This design was run with a modified .lib file in place of the original IHP SG13G2 PDK's. Gate delays, capacitances and power were changed (see the excerpt below), so these are not the results of the original IHP SG13G2. The PDK's .lef, .gds and wire RC files are unchanged.

File: config.mk
export PLATFORM = ihp-sg13g2
export DESIGN_NAME = pipelined_addsub_unit
export DESIGN_NICKNAME = d
export VERILOG_FILES = /design/src/rtl/pipelined_addsub_unit_pkg.sv /design/src/rtl/addsub_pipe_ctrl.sv /design/src/rtl/cs_block.sv /design/src/rtl/parallel_prefix_tree.sv /design/src/rtl/pipelined_addsub_unit.sv
export SDC_FILE = /design/constraint.sdc
export NUM_CORES = 1
export LEC_CHECK = 0
export ABC_AREA = 1
export ABC_CLOCK_PERIOD_IN_PS = 2000
export BUFFER_PORTS_ARGS = -buffer_cell sg13g2_buf_2
export CORE_MARGIN = 24
export CORE_UTILIZATION = 53
export CTS_CLUSTER_DIAMETER = 150
export DETAILED_ROUTE_END_ITERATION = 7
export LIB_FILES = /design/modified/sg13g2_stdcell_typ_1p20V_25C.lib
export PLACE_DENSITY_LB_ADDON = 0.08
export SKIP_LAST_GASP = 1
export SYNTH_ARGS = -nofsm -noshare
export SYNTH_HDL_FRONTEND = slang
export SYNTH_SLANG_ARGS = --single-unit
File: constraint.sdc
create_clock -name clk -period 2 [get_ports clk]
set_input_delay 0.1 -clock clk [delete_from_list [all_inputs] [get_ports clk]]
set_output_delay 0.1 -clock clk [all_outputs]
set_load 0.03 [all_outputs]
File: src/rtl/pipelined_addsub_unit_pkg.sv
// Shared op encodings, stage count and block-count derivation for pipelined_addsub_unit.
// Pure declarations: no logic, no latency, no backpressure.
package pipelined_addsub_unit_pkg;

  typedef enum logic {
    OP_ADD = 1'b0,
    OP_SUB = 1'b1
  } op_e;

  localparam int NUM_STAGES = 3;

  function automatic int num_blocks(input int width, input int block);
    return width / block;
  endfunction

endpackage

File: src/rtl/addsub_pipe_ctrl.sv
// Per-stage valid and load enables for a bubble-collapsing STAGES-deep pipeline.
// A stage loads when empty or when its successor loads; the last stage stalls on !out_ready.
module addsub_pipe_ctrl #(
  parameter int STAGES = 3
) (
  input  logic              clk,
  input  logic              rst_n,
  input  logic              v_in,
  input  logic              out_ready,
  output logic              in_ready,
  output logic [STAGES-1:0] load,
  output logic [STAGES-1:0] vld
);

  always_comb begin
    logic nxt;
    nxt = !vld[STAGES-1] || out_ready;
    load = '0;
    load[STAGES-1] = nxt;
    for (int k = STAGES - 2; k >= 0; k--) begin
      nxt     = !vld[k] || nxt;
      load[k] = nxt;
    end
  end

  assign in_ready = load[0];

  always_ff @(posedge clk or negedge rst_n) begin
    if (!rst_n) begin
      vld <= '0;
    end else begin
      vld <= (load & {vld[STAGES-2:0], v_in}) | (~load & vld);
    end
  end

endmodule

File: src/rtl/cs_block.sv
// Carry-select block: both candidate sums plus block generate/propagate; combinational.
// No state, no backpressure.
module cs_block #(
  parameter int BLOCK = 8
) (
  input  logic [BLOCK-1:0] a,
  input  logic [BLOCK-1:0] b,
  output logic [BLOCK-1:0] sum0,
  output logic [BLOCK-1:0] sum1,
  output logic             g,
  output logic             p
);

  logic [BLOCK:0] raw0;

  assign raw0 = {1'b0, a} + {1'b0, b};
  assign sum0 = raw0[BLOCK-1:0];
  assign sum1 = raw0[BLOCK-1:0] + BLOCK'(1);
  assign g    = raw0[BLOCK];
  // Carry-in ripples through only when every bit pair propagates.
  assign p    = &(a ^ b);

endmodule

File: src/rtl/parallel_prefix_tree.sv
// Kogge-Stone prefix over block G/P giving the carry into each block and the final carry out.
// Combinational, no backpressure.
module parallel_prefix_tree #(
  parameter int N = 4
) (
  input  logic [N-1:0] g,
  input  logic [N-1:0] p,
  input  logic         cin,
  output logic [N:0]   carry
);

  always_comb begin
    logic [N-1:0] gg;
    logic [N-1:0] pp;
    logic [N-1:0] ng;
    logic [N-1:0] np;
    gg = g;
    pp = p;
    ng = '0;
    np = '0;
    for (int d = 1; d < N; d = d * 2) begin
      ng = gg;
      np = pp;
      for (int i = d; i < N; i++) begin
        ng[i] = gg[i] | (pp[i] & gg[i-d]);
        np[i] = pp[i] & pp[i-d];
      end
      gg = ng;
      pp = np;
    end
    carry[0] = cin;
    for (int i = 0; i < N; i++) begin
      carry[i+1] = gg[i] | (pp[i] & cin);
    end
  end

endmodule

File: src/rtl/pipelined_addsub_unit.sv
// Carry-select add/sub, 3 stages (block sums, prefix carries, select); latency 3, 1 result/cycle.
// Valid/ready with in-place stall on !out_ready; `define ADDSUB_FLAGS_EN adds zero/neg/ovf flags.
module pipelined_addsub_unit
  import pipelined_addsub_unit_pkg::*;
#(
  parameter int WIDTH = 32,
  parameter int BLOCK = 8
) (
  input  logic             clk,
  input  logic             rst_n,
  input  logic             v_in,
  output logic             in_ready,
  input  logic             op,
  input  logic [WIDTH-1:0] a,
  input  logic [WIDTH-1:0] b,
  input  logic             cin,
  output logic [WIDTH-1:0] sum,
  output logic             cout,
  output logic             v_out,
  input  logic             out_ready,
  output logic             zero,
  output logic             neg,
  output logic             ovf
);

  localparam int NUM_BLOCKS = num_blocks(WIDTH, BLOCK);

  if ((WIDTH % BLOCK) != 0 || NUM_BLOCKS < 2) begin : g_bad_cfg
    $error("pipelined_addsub_unit: WIDTH must be a multiple of BLOCK with at least 2 blocks");
  end

  logic [NUM_STAGES-1:0] load;
  logic [NUM_STAGES-1:0] vld;

  addsub_pipe_ctrl #(.STAGES(NUM_STAGES)) u_ctrl (
    .clk       (clk),
    .rst_n     (rst_n),
    .v_in      (v_in),
    .out_ready (out_ready),
    .in_ready  (in_ready),
    .load      (load),
    .vld       (vld)
  );

  assign v_out = vld[NUM_STAGES-1];

  // Subtract is a + ~b + ~cin, so borrow-in folds into the carry-in.
  logic [WIDTH-1:0] b_eff;
  logic             cin_eff;
  assign b_eff   = (op == OP_SUB) ? ~b : b;
  assign cin_eff = (op == OP_SUB) ? ~cin : cin;

  logic [NUM_BLOCKS-1:0][BLOCK-1:0] blk_sum0, blk_sum1;
  logic [NUM_BLOCKS-1:0]            blk_g, blk_p;

  for (genvar i = 0; i < NUM_BLOCKS; i++) begin : g_blk
    cs_block #(.BLOCK(BLOCK)) u_blk (
      .a    (a[i*BLOCK +: BLOCK]),
      .b    (b_eff[i*BLOCK +: BLOCK]),
      .sum0 (blk_sum0[i]),
      .sum1 (blk_sum1[i]),
      .g    (blk_g[i]),
      .p    (blk_p[i])
    );
  end

  logic [NUM_BLOCKS-1:0][BLOCK-1:0] s1_sum0, s1_sum1, s2_sum0, s2_sum1;
  logic [NUM_BLOCKS-1:0]            s1_g, s1_p;
  logic                             s1_cin;
  logic [NUM_BLOCKS:0]              tree_carry, s2_carry;

  always_ff @(posedge clk) begin
    if (load[0]) begin
      s1_sum0 <= blk_sum0;
      s1_sum1 <= blk_sum1;
      s1_g    <= blk_g;
      s1_p    <= blk_p;
      s1_cin  <= cin_eff;
    end
    if (load[1]) begin
      s2_sum0  <= s1_sum0;
      s2_sum1  <= s1_sum1;
      s2_carry <= tree_carry;
    end
  end

  parallel_prefix_tree #(.N(NUM_BLOCKS)) u_tree (
    .g     (s1_g),
    .p     (s1_p),
    .cin   (s1_cin),
    .carry (tree_carry)
  );

  logic [WIDTH-1:0] sel_sum;
  for (genvar i = 0; i < NUM_BLOCKS; i++) begin : g_sel
    assign sel_sum[i*BLOCK +: BLOCK] = s2_carry[i] ? s2_sum1[i] : s2_sum0[i];
  end

  always_ff @(posedge clk or negedge rst_n) begin
    if (!rst_n) begin
      sum  <= '0;
      cout <= 1'b0;
    end else if (load[2]) begin
      sum  <= sel_sum;
      cout <= s2_carry[NUM_BLOCKS];
    end
  end

`ifdef ADDSUB_FLAGS_EN
  logic s1_a_msb, s1_b_msb, s2_a_msb, s2_b_msb;

  always_ff @(posedge clk) begin
    if (load[0]) begin
      s1_a_msb <= a[WIDTH-1];
      s1_b_msb <= b_eff[WIDTH-1];
    end
    if (load[1]) begin
      s2_a_msb <= s1_a_msb;
      s2_b_msb <= s1_b_msb;
    end
  end

  // Overflow: effective operands share a sign that the result does not.
  always_ff @(posedge clk or negedge rst_n) begin
    if (!rst_n) begin
      zero <= 1'b0;
      neg  <= 1'b0;
      ovf  <= 1'b0;
    end else if (load[2]) begin
      zero <= (sel_sum == '0);
      neg  <= sel_sum[WIDTH-1];
      ovf  <= (s2_a_msb == s2_b_msb) && (sel_sum[WIDTH-1] != s2_a_msb);
    end
  end
`else
  assign zero = 1'b0;
  assign neg  = 1'b0;
  assign ovf  = 1'b0;
`endif

endmodule
File: ihp-sg13g2_excerpts/config.mk
# Excerpt of ihp-sg13g2/config.mk
# A value set with ?= is a default, which the design's own settings replace.
export DONT_USE_CELLS += \
sg13g2_lgcp_1 \
sg13g2_sighold \
sg13g2_slgcp_1 \
sg13g2_dfrbp_2
export IO_PLACER_V ?= Metal2
export IO_PLACER_H ?= Metal3
export MIN_ROUTING_LAYER    ?= Metal2
export MAX_ROUTING_LAYER    ?= Metal5
File: ihp-sg13g2_excerpts/tech.lef
# Excerpt of ihp-sg13g2/lef/sg13g2_tech.lef
LAYER Metal1
  TYPE ROUTING ;
  DIRECTION HORIZONTAL ;
  PITCH 0.42 ;
  WIDTH 0.16 ;
END Metal1
LAYER Metal2
  TYPE ROUTING ;
  DIRECTION VERTICAL ;
  PITCH 0.48 ;
  WIDTH 0.20 ;
END Metal2
LAYER Metal3
  TYPE ROUTING ;
  DIRECTION HORIZONTAL ;
  PITCH 0.42 ;
  WIDTH 0.20 ;
END Metal3
LAYER Metal4
  TYPE ROUTING ;
  DIRECTION VERTICAL ;
  PITCH 0.48 ;
  WIDTH 0.20 ;
END Metal4
LAYER Metal5
  TYPE ROUTING ;
  DIRECTION HORIZONTAL ;
  PITCH 0.42 ;
  WIDTH 0.20 ;
END Metal5
# Excerpt of ihp-sg13g2/lef/sg13g2_stdcell.lef
SITE CoreSite
  CLASS CORE ;
  SIZE 0.48 BY 3.78 ;
END CoreSite
File: ihp-sg13g2_excerpts/setRC.tcl
# Excerpt of ihp-sg13g2/setRC.tcl
# Resistance in kohm and capacitance in pF, per um of wire. Final timing uses extracted values instead.
set_layer_rc -layer Metal2 -resistance 2.53519E-03 -capacitance 1.69121E-04
set_layer_rc -layer Metal3 -resistance 1.54329E-03 -capacitance 1.82832E-04
set_layer_rc -layer Metal4 -resistance 6.31424E-04 -capacitance 1.66454E-04
set_layer_rc -layer Metal5 -resistance 6.84051E-04 -capacitance 8.57431E-05
set_wire_rc -signal -resistance 2.07259E-03 -capacitance 1.73072E-04
set_wire_rc -clock -resistance 2.48603E-03 -capacitance 1.44812E-04
File: ihp-sg13g2_excerpts/modified/cells.lib
/* modified .lib: these are not the original PDK's values */
/* Excerpt of the modified library that the flow read. It holds, for a selection of cell families,
   the type with the most total area after synthesis. It also covers part of the worst setup path
   after synthesis. Delay tables are given for some arcs of that path, cut to the rows and columns
   near its slews and loads. Where several tables fit an arc's edges, the slowest sets its delay;
   tables that set no delay on this path are left out. Further tables are examples, with their first
   few index points only. Other cells, attributes and tables are omitted. */
/* /design/modified/sg13g2_stdcell_typ_1p20V_25C.lib (modified) */
library (sg13g2_stdcell_typ_1p20V_25C) {
  delay_model : table_lookup;
  capacitive_load_unit (1,pf);
  leakage_power_unit : "1pW";
  time_unit : "1ns";
  voltage_unit : "1V";
  nom_voltage : 1.2;
  power_lut_template (POWER_7x7ds1) {
    variable_1 : input_transition_time;
    variable_2 : total_output_net_capacitance;
  }
  lu_table_template (TIMING_DELAY_7x7ds1) {
    variable_1 : input_net_transition;
    variable_2 : total_output_net_capacitance;
  }
  power_lut_template (passive_POWER_7x1ds1) {
    variable_1 : input_transition_time;
  }
  cell (sg13g2_a21o_1) {
    area : 12.7008;
    pin (X) {
      direction : "output";
      function : "((A1*A2)+B1)";
      timing () {
        related_pin : "A2";
        timing_sense : positive_unate;
        timing_type : combinational;
        when : "!B1";
        cell_rise (TIMING_DELAY_7x7ds1) {
          index_1 ("0.0966, 0.174");
          index_2 ("0.001, 0.0234");
          values ( \
            "0.220494, 0.353284", \
            "0.26586, 0.400698" \
          );
        }
      }
    }
    pin (A1) {
      direction : "input";
      capacitance : 0.0025817;
    }
    pin (A2) {
      direction : "input";
      capacitance : 0.00266697;
    }
    pin (B1) {
      direction : "input";
      capacitance : 0.00250005;
    }
  }
  cell (sg13g2_a21oi_1) {
    area : 9.072;
    cell_leakage_power : 169.426;
    pin (Y) {
      direction : "output";
      function : "!((A1*A2)+B1)";
      internal_power () {
        related_pin : "B1";
        rise_power (POWER_7x7ds1) {
          index_1 ("0.0186, 0.0966, 0.174");
          index_2 ("0.001, 0.0234");
          values ( \
            "0.00260164, 0.00312072", \
            "0.00253268, 0.00283201", \
            "0.00271133, 0.0027432" \
          );
        }
      }
    }
    pin (A1) {
      direction : "input";
      capacitance : 0.00286322;
    }
    pin (A2) {
      direction : "input";
      capacitance : 0.00289702;
    }
    pin (B1) {
      direction : "input";
      capacitance : 0.00273438;
    }
  }
  cell (sg13g2_and2_1) {
    area : 9.072;
    cell_leakage_power : 261.459;
    pin (X) {
      direction : "output";
      function : "(A*B)";
      timing () {
        related_pin : "A";
        timing_sense : positive_unate;
        timing_type : combinational;
        cell_rise (TIMING_DELAY_7x7ds1) {
          index_1 ("0.0186, 0.0966, 0.174");
          index_2 ("0.001, 0.0234, 0.039");
          values ( \
            "0.0987833, 0.201272, 0.26639", \
            "0.146746, 0.250685, 0.315689", \
            "0.17822, 0.283391, 0.348732" \
          );
        }
      }
    }
    pin (A) {
      direction : "input";
      capacitance : 0.00231373;
    }
    pin (B) {
      direction : "input";
      capacitance : 0.00230787;
    }
  }
  cell (sg13g2_buf_1) {
    area : 7.2576;
    cell_leakage_power : 154.444;
    pin (X) {
      direction : "output";
      function : "A";
      timing () {
        related_pin : "A";
        timing_sense : positive_unate;
        timing_type : combinational;
        cell_rise (TIMING_DELAY_7x7ds1) {
          index_1 ("0.0186, 0.0966, 0.174");
          index_2 ("0.001, 0.0234, 0.039");
          values ( \
            "0.055665, 0.129153, 0.177958", \
            "0.0929312, 0.167135, 0.21602", \
            "0.116243, 0.191272, 0.240064" \
          );
        }
      }
    }
    pin (A) {
      direction : "input";
      capacitance : 0.00194652;
    }
  }
  cell (sg13g2_buf_8) {
    area : 23.5872;
    pin (X) {
      direction : "output";
      function : "A";
      timing () {
        related_pin : "A";
        timing_sense : positive_unate;
        timing_type : combinational;
        cell_rise (TIMING_DELAY_7x7ds1) {
          index_1 ("0.0186, 0.0966");
          index_2 ("0.001, 0.1872");
          values ( \
            "0.0625748, 0.144156", \
            "0.10492, 0.187818" \
          );
        }
      }
    }
    pin (A) {
      direction : "input";
      capacitance : 0.00736657;
    }
  }
  cell (sg13g2_dfrbpq_1) {
    area : 48.9888;
    cell_leakage_power : 760.669;
    pin (Q) {
      direction : "output";
      function : "IQ";
      timing () {
        related_pin : "CLK";
        timing_sense : non_unate;
        timing_type : rising_edge;
        cell_rise (TIMING_DELAY_7x7ds1) {
          index_1 ("0.0186, 0.0966");
          index_2 ("0.0234, 0.039, 0.0648");
          values ( \
            "0.303532, 0.362875, 0.461337", \
            "0.355792, 0.415294, 0.513265" \
          );
        }
      }
    }
    pin (CLK) {
      direction : "input";
      capacitance : 0.00307434;
      internal_power () {
        rise_power (passive_POWER_7x1ds1) {
          index_1 ("0.0186, 0.0966, 0.174");
          values ( \
            "0.0108259, 0.0104473, 0.0104732" \
          );
        }
      }
    }
    pin (D) {
      direction : "input";
      capacitance : 0.00157578;
    }
    pin (RESET_B) {
      direction : "input";
      capacitance : 0.00564619;
    }
    ff (IQ,IQN) {
      clear : "RESET_B'";
      clocked_on : "CLK";
      next_state : "D";
    }
  }
  cell (sg13g2_inv_1) {
    area : 5.4432;
    cell_leakage_power : 87.5744;
    pin (Y) {
      direction : "output";
      function : "!(A)";
      timing () {
        related_pin : "A";
        timing_sense : negative_unate;
        timing_type : combinational;
        cell_rise (TIMING_DELAY_7x7ds1) {
          index_1 ("0.0186, 0.0966");
          index_2 ("0.001, 0.0234");
          values ( \
            "0.0267341, 0.110366", \
            "0.0517834, 0.165593" \
          );
        }
      }
    }
    pin (A) {
      direction : "input";
      capacitance : 0.00252336;
    }
  }
  cell (sg13g2_mux2_1) {
    area : 18.144;
    cell_leakage_power : 455.727;
    pin (X) {
      direction : "output";
      function : "(!S*A0)+(S*A1)";
      timing () {
        related_pin : "A0";
        timing_sense : positive_unate;
        timing_type : combinational;
        cell_rise (TIMING_DELAY_7x7ds1) {
          index_1 ("0.0186, 0.0966");
          index_2 ("0.001, 0.0234");
          values ( \
            "0.0847611, 0.160528", \
            "0.122863, 0.198986" \
          );
        }
      }
    }
    pin (A0) {
      direction : "input";
      capacitance : 0.0025303;
    }
    pin (A1) {
      direction : "input";
      capacitance : 0.002625;
    }
    pin (S) {
      direction : "input";
      capacitance : 0.00459578;
    }
  }
  cell (sg13g2_nand2_1) {
    area : 7.2576;
    cell_leakage_power : 169.803;
    pin (Y) {
      direction : "output";
      function : "!(A*B)";
      timing () {
        related_pin : "A";
        timing_sense : negative_unate;
        timing_type : combinational;
        cell_fall (TIMING_DELAY_7x7ds1) {
          index_1 ("0.0186, 0.0966");
          index_2 ("0.001, 0.0234, 0.039");
          values ( \
            "0.0581881, 0.239594, 0.362614", \
            "0.102157, 0.319606, 0.444242" \
          );
        }
      }
    }
    pin (A) {
      direction : "input";
      capacitance : 0.00256848;
    }
    pin (B) {
      direction : "input";
      capacitance : 0.00265053;
    }
  }
  cell (sg13g2_nor2_1) {
    area : 7.2576;
    cell_leakage_power : 98.679;
    pin (Y) {
      direction : "output";
      function : "!(A+B)";
      internal_power () {
        related_pin : "B";
        rise_power (POWER_7x7ds1) {
          index_1 ("0.0186, 0.0966");
          index_2 ("0.001, 0.0234");
          values ( \
            "0.00188939, 0.00224278", \
            "0.00181883, 0.00202853" \
          );
        }
      }
    }
    pin (A) {
      direction : "input";
      capacitance : 0.00288865;
    }
    pin (B) {
      direction : "input";
      capacitance : 0.00277311;
    }
  }
  cell (sg13g2_nor2b_1) {
    area : 9.072;
    pin (Y) {
      direction : "output";
      function : "!(A+!B_N)";
      timing () {
        related_pin : "B_N";
        timing_sense : positive_unate;
        timing_type : combinational;
        cell_rise (TIMING_DELAY_7x7ds1) {
          index_1 ("0.0966, 0.174, 0.3294");
          index_2 ("0.001, 0.0234");
          values ( \
            "0.127569, 0.286752", \
            "0.153657, 0.313058", \
            "0.190769, 0.351134" \
          );
        }
      }
    }
    pin (A) {
      direction : "input";
      capacitance : 0.00277731;
    }
    pin (B_N) {
      direction : "input";
      capacitance : 0.00215263;
    }
  }
  cell (sg13g2_o21ai_1) {
    area : 9.072;
    cell_leakage_power : 163.366;
    pin (Y) {
      direction : "output";
      function : "!((A1+A2)*B1)";
      timing () {
        related_pin : "A1";
        timing_sense : negative_unate;
        timing_type : combinational;
        cell_rise (TIMING_DELAY_7x7ds1) {
          index_1 ("0.0186, 0.0966");
          index_2 ("0.001, 0.0234, 0.039");
          values ( \
            "0.127667, 0.427128, 0.632179", \
            "0.182115, 0.489021, 0.694614" \
          );
        }
      }
    }
    pin (A1) {
      direction : "input";
      capacitance : 0.00262981;
    }
    pin (A2) {
      direction : "input";
      capacitance : 0.00260567;
    }
    pin (B1) {
      direction : "input";
      capacitance : 0.00250351;
    }
  }
  cell (sg13g2_or2_1) {
    area : 9.072;
    cell_leakage_power : 210.258;
    pin (X) {
      direction : "output";
      function : "(A+B)";
      timing () {
        related_pin : "A";
        timing_sense : positive_unate;
        timing_type : combinational;
        cell_rise (TIMING_DELAY_7x7ds1) {
          index_1 ("0.0186, 0.0966");
          index_2 ("0.001, 0.0234, 0.039");
          values ( \
            "0.0789134, 0.171277, 0.232084", \
            "0.130943, 0.224039, 0.28492" \
          );
        }
      }
    }
    pin (A) {
      direction : "input";
      capacitance : 0.00202437;
    }
    pin (B) {
      direction : "input";
      capacitance : 0.00188364;
    }
  }
  cell (sg13g2_tiehi) {
    area : 7.2576;
    cell_leakage_power : 77.2279;
    pin (L_HI) {
      direction : "output";
      function : "1";
    }
  }
  cell (sg13g2_xnor2_1) {
    area : 14.5152;
    cell_leakage_power : 321.366;
    pin (Y) {
      direction : "output";
      function : "!(A^B)";
      timing () {
        related_pin : "A";
        timing_sense : non_unate;
        timing_type : combinational;
        cell_rise (TIMING_DELAY_7x7ds1) {
          index_1 ("0.0186, 0.0966");
          index_2 ("0.001, 0.0234");
          values ( \
            "0.0663632, 0.227426", \
            "0.0999641, 0.266671" \
          );
        }
      }
    }
    pin (A) {
      direction : "input";
      capacitance : 0.00573423;
    }
    pin (B) {
      direction : "input";
      capacitance : 0.00519008;
    }
  }
}
The following results are with the modified .lib, not the original.
# The excerpt's cells in the synthesized netlist
# synth_cell_usage
lib_cell	count	area_um2
dfrbpq_1	178	8720.0
nor2_1	220	1596.7
a21oi_1	153	1388.0
xnor2_1	79	1146.7
inv_1	193	1050.5
nor2b_1	55	499.0
buf_1	41	297.6
mux2_1	12	217.7
nand2_1	13	94.3
buf_8	3	70.8
a21o_1	2	25.4
and2_1	2	18.1
o21ai_1	2	18.1
or2_1	1	9.1
tiehi	1	7.3
types not in the excerpt (18)	155	1643.6
total	1110	16802.9

# Worst setup path after synthesis, arc by arc
# OpenSTA, ideal clock, no wires.
# synth_path_start
path_kind	register -> register
launch_clk_at_ns	0.0000
# synth_path_arcs
lib_cell	pins	edges	in_slew_ns	load_pF	cell_delay_ns	out_arrival_ns
dfrbpq_1	CLK -> Q	rise -> rise	0.0000	0.0322	0.3244	0.3244
nor2b_1	B_N -> Y	rise -> rise	0.1894	0.0020	0.1643	0.4887
buf_1	A -> X	rise -> rise	0.0458	0.0085	0.0934	0.5822
nand2_1	A -> Y	rise -> fall	0.0509	0.0022	0.0871	0.6692
buf_2	A -> X	fall -> fall	0.0612	0.0144	0.1110	0.7802
inv_1	A -> Y	fall -> rise	0.0407	0.0154	0.0930	0.8732
nand2_1	A -> Y	rise -> fall	0.0944	0.0022	0.1126	0.9858
buf_2	A -> X	fall -> fall	0.0772	0.0186	0.1259	1.1117
inv_1	A -> Y	fall -> rise	0.0479	0.0103	0.0757	1.1874
buf_8	A -> X	rise -> rise	0.0708	0.0304	0.1040	1.2913
buf_2	A -> X	rise -> rise	0.0345	0.0293	0.1201	1.4114
buf_1	A -> X	rise -> rise	0.0788	0.0313	0.1833	1.5947
a21o_1	A2 -> X	rise -> rise	0.1521	0.0016	0.2564	1.8511
# synth_capture
t_arrival_ns	1.8511
required_time_ns	1.8294
setup_slack_ns	-0.0218

The following results are with the modified .lib, not the original.
==> metrics.cfg <==
[synth]
syn-instance-count = 1110
synth_seq_cells = 178
syn-cell-area_um2 = 16800
synth.mux.area_fraction_pct = 1.30
avgSynthCellArea_um2 = 15.1
synthSimpleGateAreaFrac_pct = 20.3
synth-xor-area-share_pct = 7.52
synth_compound_area_share_pct = 9.23
netlist-cell-type-count = 33
synth_comb_area_leader = simple AND/OR/NAND/NOR gates
seq_area_frac_synth_pct = 51.9
ys_warn_count = 1

[clock_network]
cts_tree = done
root_buffer = buf_8
cts_buffers = 49
numClockSinks = 178
clockBufferDepth = 3
cts_max_level = 5
clk_pin_slew_ps = 30
clk_latency_ps = 400

[pwr]
p_leak_nw = 968
peakVddDrop_mv = 6.99
total_power_mw = 12.2
power_density_nw_per_um2 = 567

[critical_path]
r2r_cells = 10
crit_type = reg -> reg
crit_path_max_fanout = 8
r2r_setup_slack_ps = 160
r2r_end = s1_sum0[31]$_DFFE_PP_
crit_arrival_ps = 2040
required_ps = 2200
r2r_start = u_ctrl.vld[2]$_DFF_PN0_
startpoint_type = register
cp-end-kind = register

[timing]
drv_slew = 0
rsz0062_at_grt = yes
hold_ws_ps = 22.2
finClkSkew_ps = 4.63
hold_viol = 0
setup_viol = 0
tightest_slew_ps = 255
drv_fanout = 1
fin_crit_sh_pct = 92.0
max_freq_mhz = 544
min_period_ps = 1840
slew_headroom_pct = 89.8

[global_route]
grt_max_degree = 17
grt-ovfl-total = 0
antenna_found_initial = 0
grt_pass1_vias = 8113
grt_pass1_wl_um = 47200
gr-usage-all-layers_pct = 7.82

[outcome]
failed_checks = max-fanout violations
status = complete, but fails checks

[layout]
fillCellCount = 1572
fin_util_pct = 69.9
regArea_um2 = 8720
areaGrowthSynthToFinish_pct = 28.4
mostFrequentLayoutCells = 220 x nor2_1, 191 x inv_1, 178 x dfrbpq_1
diodes = 0
multiInputGateArea_um2 = 6460
final_nets = 1625
fin_area_um2 = 21600
stdcell_count = 1567
layout_commonest_cell = nor2_1
drive_gt1_share_pct = 17.1

[detailed_routing]
via_per_inst = 4.77
wirelength_um = 29400
wl_metal3_um = 15400
dr_wl_metal4_um = 195
drt_iter0_drc = 180
post-route-drc-count = 0
wl_metal2_um = 13700
drtPass1Iterations = 4
wl_per_cell_um = 18.7
vias = 7470
ant_nets = 0

[worst_hold_path]
hold_path.class = in -> async

[floorplan]
nWellTaps = 0
initial_core_util_pct = 54.4
dieArea_um2 = 51100
die_w_um = 226
num_rows = 46
core_area_um2 = 30900
ios = 108
die_y_um = 226

[placement]
dp_hpwl_um = 23700
place_inst = 1497
post_dp_cell_area_um2 = 19700
port_buffers = 104
gp_congestion = 0.552

[run]
drv_cap = 0

## per-stage QoR
| step | setup slack, ps | TNS, ps |
|---|---|---|
| final | 160 | 0 |
| after global routing | -46.7 | -181 |
| after CTS | 19.2 | 0 |
| after detailed placement | -283 | -6250 |
| after global placement | -227 | -3990 |
| after floorplan | 13.5 | 0 |
## routing by layer
layer | GRT usage, % | part of all wire, % | up-vias
Metal5 | 0 | 0.099 | -
Metal4 | 0 | 0.66 | 2
Metal3 | 15.1 | 52 | 43
Metal2 | 16.2 | 47 | 3122
Metal1 | - | - | 4303
## state kept, by name, summed over array words and instances, names as in the netlist
name,flops
u_ctrl.vld,3
s1_p,4
s1_sum1,32
s2_sum1,32
s1_cin,1
sum,32
s2_sum0,32
s1_sum0,32
s2_carry,5
cout,1
s1_g,4
## worst max-delay path: stages, from the launching register on
cell and delay, ps:
dfrbpq_1 240, nor2b_2 140, nand2_2 130, inv_1 90, nand2_2 190, buf_8 160
buf_1 150, buf_1 180, buf_1 170, nor2_1 100, a21oi_1 80
## kinds of logic after synthesis
group,after synthesis
XOR/XNOR,87
flip-flops,178
multiplexers,12
AO/OA/AOI/OAI,167
other,2
AND/OR/NAND/NOR,406
buffers and inverters,258
## area by class of cell
cell class | instances | share of cell area, %
Clock buffer | 63 | 7.91
Inverter | 209 | 5.44
Multi-Input combinational cell | 672 | 29.9
Sequential cell | 178 | 40.4
Tie cell | 145 | 4.88
Timing Repair Buffer | 300 | 11.4
## synth_stat cells, drive strengths merged
| cell type | count | area, um2 |
|---|---|---|
| a21o | 2 | 25.4 |
| or2 | 1 | 9.07 |
| inv | 209 | 1170 |
| nor4 | 3 | 32.7 |
| mux2 | 12 | 218 |
| nand3b | 1 | 12.7 |
| tielo | 1 | 7.26 |
| dfrbpq | 178 | 8720 |
| and2 | 3 | 29.0 |
| nand2b | 2 | 18.1 |
| a21oi | 154 | 1400 |
| a221oi | 2 | 29.0 |
| nor2b | 64 | 613 |
| nor3 | 60 | 581 |
| tiehi | 1 | 7.26 |
| buf | 49 | 455 |
| xnor2 | 79 | 1150 |
| xor2 | 8 | 116 |
| nand2 | 13 | 94.3 |
| a22oi | 7 | 75.9 |
| o21ai | 2 | 18.1 |
| nor2 | 259 | 2020 |
## power by group
group          switching, mW  internal, mW  total, mW
sequential             0.312          6.02       6.33
clock                   1.11          2.49       3.60
combinational           1.34         0.950       2.29
## worst max-delay path by stage
stage                       startpoint                    end  slack, ps  depth (start not counted)
2_1_floorplan  u_ctrl.vld[2]$_DFF_PN0_   s1_sum1[9]$_DFFE_PP_         10                         13
3_3_place_gp                        op  s1_sum1[14]$_DFFE_PP_       -230                         19
3_5_place_dp                        op   s1_sum1[7]$_DFFE_PP_       -280                         15
4_1_cts        u_ctrl.vld[2]$_DFF_PN0_               in_ready         20                          8
5_1_grt        u_ctrl.vld[2]$_DFF_PN0_      s1_g[2]$_DFFE_PP_        -50                         10
6_report       u_ctrl.vld[2]$_DFF_PN0_  s1_sum0[31]$_DFFE_PP_        160                         10
## repair_timing
item,CTS,global route
hold buffers,1,0
endpoints found under the setup margin,33,56
setup buffers,0,6
pin swaps,0,4
resized for setup,7,15
hold endpoints to repair,1,0
Note: power is estimated with default switching activity, not from simulation.
